File: src/rtl/idu_decode_stage.sv
// rtl/idu_decode_stage.sv - RV32I decode stage behind a 2-entry skid buffer
// Registered in_ready; decode is combinational from the head (main) entry.
module idu_decode_stage #(
  parameter int          WIDTH      = 32,
  parameter logic [31:0] RESET_INST = 32'h00000013
) (
  input  logic             clk,
  input  logic             rst,
  input  logic             flush,
  input  logic             in_valid,
  output logic             in_ready,
  input  logic [WIDTH-1:0] in_pc,
  input  logic [31:0]      in_inst,
  output logic             out_valid,
  input  logic             out_ready,
  output logic [WIDTH-1:0] out_pc,
  output logic [31:0]      out_inst,
  output logic [4:0]       out_rs1,
  output logic [4:0]       out_rs2,
  output logic [4:0]       out_rd,
  output logic [2:0]       out_funct3,
  output logic             out_funct7b5,
  output logic [WIDTH-1:0] out_imm,
  output logic [5:0]       out_type,
  output logic             out_illegal,
  output logic             out_ebreak
);

  typedef enum logic [1:0] {EMPTY, ONE, FULL} state_t;

  localparam logic [6:0] OP_R     = 7'b0110011;
  localparam logic [6:0] OP_LOAD  = 7'b0000011;
  localparam logic [6:0] OP_IMM   = 7'b0010011;
  localparam logic [6:0] OP_JALR  = 7'b1100111;
  localparam logic [6:0] OP_SYS   = 7'b1110011;
  localparam logic [6:0] OP_STORE = 7'b0100011;
  localparam logic [6:0] OP_BR    = 7'b1100011;
  localparam logic [6:0] OP_LUI   = 7'b0110111;
  localparam logic [6:0] OP_AUIPC = 7'b0010111;
  localparam logic [6:0] OP_JAL   = 7'b1101111;

  state_t           state_q, state_d;
  logic             in_ready_q;
  logic [WIDTH-1:0] main_pc, skid_pc;
  logic [31:0]      main_inst, skid_inst;
  logic             main_ld_in, main_ld_skid, skid_ld;
  logic             in_fire, out_fire;

  assign in_ready  = in_ready_q;
  assign out_valid = (state_q != EMPTY);
  assign in_fire   = in_valid & in_ready_q;
  assign out_fire  = out_valid & out_ready;

  always_comb begin
    state_d      = state_q;
    main_ld_in   = 1'b0;
    main_ld_skid = 1'b0;
    skid_ld      = 1'b0;
    if (flush) begin
      state_d = EMPTY;
    end else begin
      case (state_q)
        EMPTY: if (in_fire) begin
          state_d    = ONE;
          main_ld_in = 1'b1;
        end
        ONE: begin
          if (in_fire && !out_fire) begin
            state_d = FULL;
            skid_ld = 1'b1;
          end else if (in_fire) begin
            main_ld_in = 1'b1;
          end else if (out_fire) begin
            state_d = EMPTY;
          end
        end
        FULL: if (out_fire) begin
          state_d      = ONE;
          main_ld_skid = 1'b1;
        end
        default: state_d = EMPTY;
      endcase
    end
  end

  always_ff @(posedge clk or negedge rst) begin
    if (!rst) begin
      state_q    <= EMPTY;
      in_ready_q <= 1'b1;
      main_pc    <= '0;
      main_inst  <= RESET_INST;
      skid_pc    <= '0;
      skid_inst  <= RESET_INST;
    end else begin
      state_q    <= state_d;
      in_ready_q <= (state_d != FULL);
      if (main_ld_in) begin
        main_pc   <= in_pc;
        main_inst <= in_inst;
      end else if (main_ld_skid) begin
        main_pc   <= skid_pc;
        main_inst <= skid_inst;
      end
      if (skid_ld) begin
        skid_pc   <= in_pc;
        skid_inst <= in_inst;
      end
    end
  end

  // Field extraction and immediate formation, {J,U,B,S,I,R} one-hot type
  logic [31:0] imm32;
  logic [5:0]  typ;
  logic        ill;

  always_comb begin
    imm32 = '0;
    typ   = '0;
    ill   = 1'b0;
    case (main_inst[6:0])
      OP_R: typ = 6'b000001;
      OP_LOAD, OP_IMM, OP_JALR, OP_SYS: begin
        typ   = 6'b000010;
        imm32 = {{20{main_inst[31]}}, main_inst[31:20]};
      end
      OP_STORE: begin
        typ   = 6'b000100;
        imm32 = {{20{main_inst[31]}}, main_inst[31:25], main_inst[11:7]};
      end
      OP_BR: begin
        typ   = 6'b001000;
        imm32 = {{20{main_inst[31]}}, main_inst[7], main_inst[30:25], main_inst[11:8], 1'b0};
      end
      OP_LUI, OP_AUIPC: begin
        typ   = 6'b010000;
        imm32 = {main_inst[31:12], 12'b0};
      end
      OP_JAL: begin
        typ   = 6'b100000;
        imm32 = {{12{main_inst[31]}}, main_inst[19:12], main_inst[20], main_inst[30:21], 1'b0};
      end
      default: ill = 1'b1;
    endcase
  end

  assign out_pc       = main_pc;
  assign out_inst     = main_inst;
  assign out_rs1      = main_inst[19:15];
  assign out_rs2      = main_inst[24:20];
  assign out_rd       = main_inst[11:7];
  assign out_funct3   = main_inst[14:12];
  assign out_funct7b5 = main_inst[30];
  assign out_imm      = {{(WIDTH-31){imm32[31]}}, imm32[30:0]};
  assign out_type     = typ;
  assign out_illegal  = ill;
  assign out_ebreak   = (main_inst == 32'h00100073);

endmodule

File: config.mk
export PLATFORM = asap7
export DESIGN_NAME = idu_decode_stage
export DESIGN_NICKNAME = d
export VERILOG_FILES = /design/src/rtl/idu_decode_stage.sv
export SDC_FILE = /design/constraint.sdc
export NUM_CORES = 1
export LEC_CHECK = 0
export ABC_AREA = 1
export BUFFER_PORTS_ARGS = -buffer_cell BUFx2_ASAP7_75t_R
export CORE_MARGIN = 1.5
export CORE_UTILIZATION = 56
export CORNER = BC
export DETAILED_ROUTE_END_ITERATION = 10
export MAX_ROUTING_LAYER = M5
export PLACE_DENSITY_LB_ADDON = 0.1
export SYNTH_ARGS = -nofsm -noshare
export SYNTH_HDL_FRONTEND = slang
export SYNTH_SLANG_ARGS = --single-unit
export TNS_END_PERCENT = 20
File: constraint.sdc
# times in ps, capacitances in fF
create_clock -name clk -period 306 [get_ports clk]
set_clock_uncertainty 20 [all_clocks]
set_input_delay 91.8 -clock clk [delete_from_list [all_inputs] [get_ports clk]]
set_output_delay 91.8 -clock clk [all_outputs]
set_load 2 [all_outputs]
# Yosys cells after proc, flatten, opt, wreduce, memory -nomap -nowiden
# Cells that the tools add are included.
dict set report op_classes {
  eq_ne 14
  mux 24
  bitwise_logic 2
  n_reduce_logical 8
}
# operator n
set op_table {}
lappend op_table {{32-bit case mux with 5 select lines} 1}
lappend op_table {{32-bit two-way mux} 4}
lappend op_table {{6-bit case mux with 6 select lines} 1}
lappend op_table {{32-bit by 21-bit == test with 1-bit output, second input constant} 1}
lappend op_table {{7-bit == test, second input constant} 4}
lappend op_table {{7-bit by 6-bit == test with 1-bit output, second input constant} 3}
lappend op_table {{7-bit by 5-bit == test with 1-bit output, second input constant} 2}
lappend op_table {{2-bit two-way mux} 6}
lappend op_table {{1-bit two-way mux} 10}
lappend op_table {{10-bit OR reduction} 1}
lappend op_table {{7-bit by 2-bit == test with 1-bit output, second input constant} 1}
lappend op_table {{2-bit case mux with 3 select lines} 1}
lappend op_table {{2-bit nonzero test} 2}
lappend op_table {{4-bit OR reduction} 1}
lappend op_table {{1-bit bitwise AND} 2}
lappend op_table {{2-bit by 1-bit == test with 1-bit output, second input constant} 1}
lappend op_table {{2-bit == test, second input constant} 1}
lappend op_table {{2-bit logical NOT} 1}
lappend op_table {{2-bit != test, second input constant} 1}
lappend op_table {{1-bit case mux with 2 select lines} 1}
lappend op_table {{2-bit OR reduction} 1}
lappend op_table {{1-bit logical AND} 1}
lappend op_table {{1-bit logical NOT} 1}
dict set report totals {
  regBits 131
  input_bits 69
  out_inout_bits 125
}

# Logic depth before layout (Yosys ltp)
# Gate-level depths: netlist of run 1.
dict set report logic_depth {
  ltp_word 8
  mapped_depth 8
  ltp_nobuf 7
}

# Least setup slack after synthesis of run 1
# Ideal clock, no wire load.
dict set report synth_path {
  path_kind {register to output}
  start {reg main_inst[6], in the netlist out_inst[6]}
  end {out out_imm[28]}
  arrival_ps 177.5
  setup_slack_ps 16.7
  stages_incl_launch_ff 8
  n_path_buf 1
  path_cell_list {DFFASRHQNx1 > INVx3 > NOR2x1 > NAND3x2 > BUFx3 > NOR2x1 > AOI21x1 > NAND2x2}
}
dict set report synth_via {
  elab_chain_cells 3
  word_cells_on_any_way 12
  cone_classes {eq/ne (9); mux (1); reduce/logical (2)}
}
# element line
set synth_rtl {}
lappend synth_rtl {{start: declaration} 45} ;# logic [31:0] main_inst, skid_inst;
lappend synth_rtl {{start signal: assignment} 99} ;# main_inst <= in_inst;
lappend synth_rtl {{start signal: assignment} 102} ;# main_inst <= skid_inst;
lappend synth_rtl {{7-bit by 2-bit == test with 1-bit output (tied with other cells)} 120} ;# case (main_inst[6:0])
lappend synth_rtl {{4-bit OR reduction / 2-bit OR reduction (equally long branches)} 120}
lappend synth_rtl {{32-bit case mux with 5 select lines *} 120}
lappend synth_rtl {{end: declaration} 23} ;# output logic [WIDTH-1:0] out_imm,
# Every way passes the cells marked *; elsewhere a longest branch is shown, timed or not.

# Worst setup path in the final report of run 1
dict set report layout_path {
  start {reg main_inst[5], in the netlist out_inst[5]}
  end {out out_imm[21]}
}
# Same word-level chain as after synthesis.

==> results of run 1 <==
[state kept, by name, indices dropped and copies added, names as in the netlist]
signal     flops
in_ready       1
out_inst      32
out_pc        32
skid_inst     32
skid_pc       32
state_q        2
[area by class of cell]
| class | count | area [um^2] |
|---|---|---|
| multi-input combinational | 457 | 50.2 |
| tie | 131 | 5.73 |
| timing repair buffer | 240 | 21.1 |
| inverter | 142 | 6.50 |
| fill | 999 | 51.8 |
| sequential | 131 | 49.7 |
| clock buffer | 19 | 3.83 |
| clock inverter | 12 | 1.55 |
| tap | 102 | 2.97 |
[synth_stat cells (6+ instances only)]
cell / n / area share (%)
AOI22x1: 67 / 8.8
NOR2x1: 23 / 1.8
NOR3x1: 7 / 1.0
OA21x2: 64 / 5.9
BUFx6f: 7 / 0.92
NOR2x2: 7 / 0.92
INVx2: 6 / 0.31
NAND3x1: 7 / 1.0
INVx1: 131 / 5.2
NAND2x1: 203 / 16
OAI21x1: 6 / 0.63
BUFx3: 22 / 1.7
NAND2x2: 30 / 3.9
AOI21x1: 28 / 2.9
DFFASRHQNx1: 131 / 45
BUFx2: 28 / 1.8
[report_power, final]
group          switching, uW  leakage, uW  internal, uW
Clock                    294      0.00454           378
Sequential               115       0.0157           785
Combinational            422       0.0621           350
Total                    831       0.0823          1510
[kinds of logic (layout without fill, tap and decap cells)]
kind of cell,count (synthesis),in the layout,synth area share [%]
AND/OR/NAND/NOR,291,291,26.1
buffers and inverters,202,413,10.9
AO/OA/AOI/OAI,166,166,18.3
flip-flops,131,131,44.7
other,1,131,0.0393
[metrics by stage]
stage	area (um^2)	hold slack [ps]	power [uW]	setup TNS [ps]	util (%)
finish	142	13.0	2340	-1840	73.2
global route	142	15.1	2420	-2175	73.2
CTS	141	17.9	2350	-1940	73.0
detailed placement	134	27.7	1660	0	69.2
global placement	134	27.5	1650	0	69.2
floorplan	117	26.9	1470	0	-
[worst max-delay path by stage]
| stage | start | to | slack [ps] | cells past startpoint |
|---|---|---|---|---|
| 2_1_floorplan | out_inst[6] | out_imm[28] | 17 | 7 |
| 3_3_place_gp | out_inst[1] | out_imm[11] | 6 | 9 |
| 3_5_place_dp | out_inst[1] | out_imm[11] | 3 | 9 |
| 4_1_cts | out_inst[3] | out_imm[23] | -57 | 8 |
| 5_1_grt | out_inst[3] | out_imm[21] | -63 | 8 |
| 6_report | out_inst[5] | out_imm[21] | -56 | 9 |
[routing by layer]
metal  up-vias  share of wire (%)
M7           -                  0
M6           0                  0
M5           0                5.0
M4         114                 12
M3         505                 46
M2        4306                 37
M1        2965                  -
[timing repair]
| action | 4_1_cts | 5_1_grt |
|---|---|---|
| pin swaps | 9 | 12 |
| gates resized for setup | 54 | 7 |
| setup endpoints to repair | 41 | 41 |
| gates cloned | 1 | 0 |
| setup buffers | 5 | 2 |
==> summary.txt, run 1 <==
Outcome
  • Status: complete, but fails checks
  • Failing checks: setup timing

Yosys
  • Cells after Synth: 791
  • Post-Syn Area: 111 um^2
  • Yosys warning total: 1
  • Asr flop ratio synth: 100%
  • Post-synth top flop: DFFASRHQNx1
  • Synth unique cells: 29
  • Sequential-to-total area share from yosys stat: 44.7%
  • #FFs+latches synth: 131
  • Synth Area per Inst: 0.141 um^2

Global route
  • Largest net degree at the start of global routing: 66
  • Vias in the first global route: 7350
  • M4 GRT Util: 3.75%
  • GRT Resource Usage Total: 13.1%
  • Total grt overflow: 0
  • GRT Max-Usage Layer: M2
  • First-pass GRT wire length: 3720 um
  • GR Util M2: 23.2%
  • GR Util M3: 19.1%

Setup path
  • RR Endpoint: out_inst[17]
  • Most frequent CP cell: NAND2x2
  • Register-to-register path setup slack: 44 ps
  • Critical path peak fanout: 6
  • Worst setup EP type: output port
  • Worst path cell trace: INVx5, NAND2x2, NOR2x2, NAND2x2, NAND2x2, OAI21x1, BUFx6f, NAND2x2, BUFx6f
  • CP startpoint kind: flip-flop
  • Peak per-stage delay on the critical path: 52 ps
  • Worst EP required: 194 ps
  • R2R depth: 6
  • Critical Path AT: 250 ps
  • Top cell family by delay on the critical path: simple AND/OR/NAND/NOR gates
  • CP max stage cell: DFFASRHQNx1
  • Reg2reg start: state_q[1]
  • Crit path buf inv count: 3
  • Setup CP Type: reg2out

Place
  • IO Port Bufs: 193
  • Placer Congestion: 0.619
  • # placed instances: 1195
  • DP Wirelength: 1800 um
  • Pre-CTS setup slack: 3.34 ps

Job
  • Max Cap Viol: 0

Routing
  • Drt via density: 6.39
  • Detail Route Antenna Nets: 0
  • M2 WL: 883 um
  • Via Count: 7890
  • Residual DRC: 0
  • DR WL/cell: 1.94 um
  • Iter 0 DRT Violations: 122
  • M4 wire length: 280 um
  • Wire length on M3: 1110 um
  • 1st-pass router iterations: 4
  • Final wirelength: 2400 um

Clock network
  • Clock transition at path regs: 13 ps
  • TritonCTS Buffers: 17
  • Worst skew pair latency: 63 ps
  • Hold Buf Count CTS: 0
  • CTS Root Cell: BUFx4
  • Sink Count: 131
  • Max clock buf depth: 2
  • CTS tree: done
  • Htree depth: 4

Pwr
  • PwrDens: 16600 nW/um^2
  • P_leak: 0.0823 uW
  • Max VDD drop: 6.03 mV

Die
  • Die width: 17.1 um
  • Placeable Area: 193 um^2
  • Die Area: 292 um^2
  • Initial Util: 57.5%
  • FP Rows: 51
  • Die height: 17.1 um
  • Boundary pin count: 194

Timing
  • RSZ-0062 raised after global routing: true
  • Tmin final: 362 ps
  • Final hold violations: 0
  • Slew HR: 30.9%
  • Setup ws final: -55.5 ps
  • Max Fclk: 2770 MHz
  • Slew @ Worst Pin: 221 ps
  • Fin. max-slew vios: 0
  • Final period util: 118%
  • Final setup violation count: 40

Cells and area
  • Final std cells w/o fill: 1234
  • Commonest cells after routing, fill and taps aside: NAND2x1, BUFx2, DFFASRHQNx1, TIEHIx1, INVx1
  • Ant diodes: 0
  • Area grow syn2layout: 27.3%
  • Most common cell after layout, fill and taps aside: NAND2x1
  • Share of layout cells above drive strength 1: 35.3%
  • Nets: 1189

Min path
  • Tightest Hold Check Type: in2async
Note: power is estimated with default switching activity, not from simulation.
==> run 2: changes to the inputs <==
--- a/config.mk
+++ b/config.mk
@@ -8,7 +8,7 @@
 export ABC_AREA = 1
 export BUFFER_PORTS_ARGS = -buffer_cell BUFx2_ASAP7_75t_R
 export CORE_MARGIN = 1.5
-export CORE_UTILIZATION = 56
+export CORE_UTILIZATION = 47
 export CORNER = BC
 export DETAILED_ROUTE_END_ITERATION = 10
 export MAX_ROUTING_LAYER = M5
==> summary.txt, run 2 (same netlist as run 1, synthesis figures left out) <==
Outcome
  • Status: complete, but fails checks (unchanged)
  • Failing checks: setup timing (unchanged)

Global route
  • First-pass GRT wire length: 3950 um (was 3720 um)
  • Vias in the first global route: 7571 (was 7350)
  • GRT Resource Usage Total: 11.8% (was 13.1%)
  • Total grt overflow: 0 (unchanged)
  • Largest net degree at the start of global routing: 54 (was 66)

Setup path
  • Critical path peak fanout: 6 (unchanged)
  • CP max stage cell: DFFASRHQNx1 (unchanged)
  • Critical Path AT: 245 ps (was 250 ps)
  • R2R depth: 7 (was 6)
  • Peak per-stage delay on the critical path: 48 ps (was 52 ps)
  • Worst setup EP type: output port (unchanged)
  • Top cell family by delay on the critical path: buffers and inverters (was simple AND/OR/NAND/NOR gates)
  • Worst EP required: 194 ps (about the same)
  • CP startpoint kind: flip-flop (unchanged)
  • Crit path buf inv count: 4 (was 3)
  • Setup CP Type: reg2out (unchanged)
  • Worst path depth: 9 (unchanged)
  • Worst path cell trace: NOR2x2, INVx4, NOR2x2, NAND2x2, INVx3, OAI21x1, BUFx10, NAND2x2, BUFx3 (was INVx5, NAND2x2, NOR2x2, NAND2x2, NAND2x2, OAI21x1, BUFx6f, NAND2x2, BUFx6f)

Clock network
  • Max clock buf depth: 2 (unchanged)
  • Worst skew pair latency: 62 ps (was 63 ps)
  • Clock transition at path regs: 13 ps (about the same)
  • TritonCTS Buffers: 17 (unchanged)
  • Htree depth: 4 (unchanged)
  • CTS tree: done (unchanged)
  • Hold Buf Count CTS: 0 (unchanged)
  • Sink Count: 131 (unchanged)
  • CTS Root Cell: BUFx4 (unchanged)

Cells and area
  • Layout fillers: 1292 (was 999)
  • Nets: 1197 (was 1189)
  • Ant diodes: 0 (unchanged)
  • Share of layout cells above drive strength 1: 36.1% (was 35.3%)
  • Commonest cells after routing, fill and taps aside: NAND2x1, BUFx2, DFFASRHQNx1, TIEHIx1, INVx1 (unchanged)
  • Area grow syn2layout: 27.8% (was 27.3%)
  • Most common cell after layout, fill and taps aside: NAND2x1 (unchanged)

Timing
  • Final setup violation count: 40 (unchanged)
  • Slew @ Worst Pin: 117 ps (was 221 ps)
  • Setup ws final: -51.1 ps (was -55.5 ps)
  • Max Fclk: 2800 MHz (was 2770 MHz)
  • Fin. max-slew vios: 0 (unchanged)
  • Slew HR: 63.5% (was 30.9%)
  • Final period util: 117% (was 118%)
  • Tmin final: 357 ps (was 362 ps)
  • Worst hold slack: 14.1 ps (was 13.0 ps)
  • Final hold violations: 0 (unchanged)
  • RSZ-0062 raised after global routing: true (unchanged)

Die
  • FP Rows: 56 (was 51)
  • Die width: 18.4 um (was 17.1 um)
  • Die height: 18.4 um (was 17.1 um)
  • Die Area: 338 um^2 (was 292 um^2)
  • Boundary pin count: 194 (unchanged)
  • Placeable Area: 232 um^2 (was 193 um^2)
  • Initial Util: 48.0% (was 57.5%)

Pwr
  • PwrDens: 16600 nW/um^2 (about the same)
  • Max VDD drop: 5.30 mV (was 6.03 mV)
  • Total Power: 2360 uW (was 2340 uW)
  • P_leak: 0.0816 uW (was 0.0823 uW)

Routing
  • Via Count: 7999 (was 7890)
  • Drt via density: 6.38 (was 6.39)
  • Detail Route Antenna Nets: 0 (unchanged)
  • 1st-pass router iterations: 2 (was 4)
  • Iter 0 DRT Violations: 104 (was 122)
  • Final wirelength: 2540 um (was 2400 um)
  • Residual DRC: 0 (unchanged)
  • DR WL/cell: 2.02 um (was 1.94 um)

Place
  • DP Wirelength: 1840 um (was 1800 um)
  • IO Port Bufs: 193 (unchanged)
  • Placer Congestion: 0.614 (was 0.619)

Job
  • Max Cap Viol: 0 (unchanged)

Min path
  • Tightest Hold Check Type: in2async (unchanged)
[run 2: cell types whose count changed in the layout (fill, tap and decap cells not counted), moves of 2 or more]
cell / before / now
BUFx24: 3 / 0
NOR2x1: 19 / 17
BUFx3: 58 / 67
NOR2x2: 11 / 14
[run 2: path summary, 6_finish.rpt]
check,slack [ps],from,end
worst max-delay path,-51,out_inst[0],out_imm[25]
worst min register to register,28,skid_pc[23],skid_pc[23]
min in group clk,20,in_pc[12],out_pc[12]
worst max register to register,87,state_q[1],out_pc[11]
worst min-delay path,14,rst,out_inst[30]
max in group asynchronous,168,rst,skid_pc[24]
[run 2: layout make-up]
type	instances	area, um^2	area share [%]
flip-flops and latches	131	49.7	34.9
multi-input cells	459	50.8	35.7
clock inverters	12	1.57	1.11
repair buffers	246	20.7	14.6
well taps	112	3.27	2.30
clock buffers	20	3.85	2.71
tie cells	131	5.73	4.03
inverters	142	6.53	4.60
[run 2: metrics by stage]
step	instances	area, um^2	worst slack, ps	util, %	TNS [ps]
global route	1253	142	-61.2	61.3	-2072
CTS	1244	140	-55.1	60.5	-1893
finish	1253	142	-51.1	61.3	-1646
detailed placement	1202	133	3.04	57.2	0
global placement	1202	133	5.61	57.2	0
floorplan	921	117	16.7	-	0
[run 2: routing by layer]
layer | part of all wire [%] | vias to the layer above | global-route usage, % | wire length, um
M5 | 4.5 | 0 | 3.35 | 115
M1 | - | 2984 | - | -
M3 | 46 | 453 | 16.6 | 1170
M2 | 40 | 4458 | 21.4 | 1010
M4 | 9.5 | 104 | 3.21 | 240
M6 | 0 | 0 | - | 0
M7 | 0 | - | - | 0
[run 2: where the power goes]
part / total (uW) / internal (uW) / switching, uW
logic: 781 / 354 / 427
registers: 899 / 785 / 114
clock network: 683 / 376 / 307
total: 2360 / 1520 / 848
[run 2: repair_timing]
item                                    4_1_cts  5_1_grt
pin swaps                                    13       26
cloned                                        2        2
endpoints found under the setup margin       41       41
setup buffers                                 8        7
resized for setup                            45       26
[run 2: worst reg2reg max path: stages (launching register included)]
cell         delay (ps)
DFFASRHQNx1          47
INVx2                12
NOR2x1               16
AND3x4               29
NOR2x2                9
BUFx6f               31
NAND2x1              28
NAND2x1              12
==> run 3: changes to the inputs <==
--- a/config.mk
+++ b/config.mk
@@ -13,6 +13,7 @@
 export DETAILED_ROUTE_END_ITERATION = 10
 export MAX_ROUTING_LAYER = M5
 export PLACE_DENSITY_LB_ADDON = 0.1
+export RECOVER_POWER = 25
 export SYNTH_ARGS = -nofsm -noshare
 export SYNTH_HDL_FRONTEND = slang
 export SYNTH_SLANG_ARGS = --single-unit
==> summary.txt, run 3 (same netlist as run 1, synthesis figures left out) <==
Die
  • Initial Util: 48.0% (unchanged)
  • FP Rows: 56 (unchanged)
  • Die height: 18.4 um (unchanged)
  • Boundary pin count: 194 (unchanged)
  • Die Area: 338 um^2 (unchanged)
  • Die width: 18.4 um (unchanged)
  • Placeable Area: 232 um^2 (unchanged)

Setup path
  • Critical Path AT: 245 ps (about the same)
  • Worst EP required: 194 ps (about the same)
  • CP startpoint kind: flip-flop (unchanged)
  • Worst setup EP type: output port (unchanged)
  • Critical path peak fanout: 6 (unchanged)
  • Setup CP Type: reg2out (unchanged)
  • R2R depth: 7 (unchanged)

Global route
  • Largest net degree at the start of global routing: 54 (unchanged)
  • Vias in the first global route: 7571 (unchanged)
  • Total grt overflow: 0 (unchanged)
  • GRT Resource Usage Total: 11.8% (unchanged)
  • First-pass GRT wire length: 3950 um (unchanged)

Pwr
  • PwrDens: 16600 nW/um^2 (about the same)
  • Total Power: 2360 uW (about the same)
  • Max VDD drop: 5.30 mV (about the same)
  • P_leak: 0.0813 uW (was 0.0816 uW)

Timing
  • Max Fclk: 2800 MHz (about the same)
  • Final setup violation count: 40 (unchanged)
  • Fin Setup TNS: -1649 ps (was -1646 ps)
  • Final hold violations: 0 (unchanged)
  • Worst hold slack: 19.8 ps (was 14.1 ps)
  • RSZ-0062 raised after global routing: true (unchanged)
  • Tmin final: 357 ps (about the same)
  • Fin. max-slew vios: 0 (unchanged)
  • Final period util: 117% (about the same)
  • Slew HR: 53.5% (was 63.5%)
  • Slew @ Worst Pin: 149 ps (was 117 ps)
  • Setup ws final: -51.1 ps (about the same)

Clock network
  • Clock transition at path regs: 14 ps (was 13 ps)
  • Max clock buf depth: 2 (unchanged)
  • Sink Count: 131 (unchanged)
  • Htree depth: 4 (unchanged)
  • CTS tree: done (unchanged)
  • Worst skew pair latency: 62 ps (about the same)
  • CTS Root Cell: BUFx4 (unchanged)
  • TritonCTS Buffers: 17 (unchanged)

Routing
  • Via Count: 8011 (was 7999)
  • Iter 0 DRT Violations: 106 (was 104)
  • DR WL/cell: 2.03 um (was 2.02 um)
  • Drt via density: 6.39 (was 6.38)
  • M4 wire length: 239 um (was 240 um)
  • Residual DRC: 0 (unchanged)
  • 1st-pass router iterations: 2 (unchanged)
  • Final wirelength: 2540 um (about the same)
  • M2 WL: 1010 um (about the same)
  • Wire length on M3: 1170 um (about the same)
  • Detail Route Antenna Nets: 0 (unchanged)

Cells and area
  • Share of layout cells above drive strength 1: 36.1% (unchanged)
  • Ant diodes: 0 (unchanged)
  • Commonest cells after routing, fill and taps aside: NAND2x1, BUFx2, DFFASRHQNx1, TIEHIx1, INVx1 (unchanged)
  • Area grow syn2layout: 27.6% (was 27.8%)
  • Nets: 1197 (unchanged)
  • Most common cell after layout, fill and taps aside: NAND2x1 (unchanged)

Outcome
  • Failing checks: setup timing (unchanged)
  • Status: complete, but fails checks (unchanged)

Place
  • Placer Congestion: 0.614 (unchanged)
  • DP Wirelength: 1840 um (unchanged)
  • IO Port Bufs: 193 (unchanged)

Min path
  • WHS Path Cells: 3
  • Tightest Hold Check Type: in2reg (was in2async)

Job
  • Max Cap Viol: 0 (unchanged)
[run 3: report_power, final]
| group | internal [uW] | total (uW) | switching (uW) |
|---|---|---|---|
| combinational | 353 | 780 | 427 |
| clock | 376 | 683 | 307 |
| sequential | 785 | 899 | 114 |
| total | 1510 | 2360 | 848 |
[run 3: area by class of cell]
cell class	count	area (um^2)
Timing Repair Buffer	246	20.5
Tap cell	112	3.27
Sequential cell	131	49.7
Inverter	142	6.53
Fill cell	1297	89.9
Tie cell	131	5.73
Clock buffer	20	3.85
Multi-Input combinational cell	459	50.8
Clock inverter	12	1.57
[run 3: final timing paths]
kind / from / to / slack (ps)
worst max-delay path: out_inst[0] / out_imm[25] / -51
worst min-delay path: in_pc[12] / out_pc[12] / 20
worst max register to register: state_q[1] / out_pc[11] / 87
worst min register to register: skid_pc[23] / skid_pc[23] / 28
max in group asynchronous: rst / skid_pc[27] / 124
min in group asynchronous: rst / out_inst[30] / 26
[run 3: repair_timing]
action	in CTS	in global routing
gates cloned	2	2
gates resized for setup	45	26
setup buffers	8	7
pin swaps	13	26
hold buffers	0	0
setup endpoints to repair	41	41
[run 3: worst max-delay path, cell delays in order (launching register included)]
cell and delay [ps]:
DFFASRHQNx1 48, NOR2x2 18, INVx4 9, NOR2x2 13, NAND2x2 13, INVx3 8, OAI21x1 22, BUFx10 26
NAND2x2 6, BUFx3 14
[run 3: metal layers]
layer,track usage (%),vias up,share of wire (%)
M3,16.6,462,46
M1,-,2984,-
M6,-,0,0
M7,-,-,0
M5,3.35,0,4.5
M2,21.4,4461,40
M4,3.21,104,9.4
[run 3: stage by stage]
stage                     setup WS (ps)  instances  util [%]  instance area (um^2)
after floorplan                    16.7        921         -                   117
after global placement             5.61       1202      57.2                   133
after detailed placement           3.04       1202      57.2                   133
after CTS                         -55.1       1244      60.5                   140
after global routing              -61.2       1253      61.2                   142
final                             -51.1       1253      61.2                   142
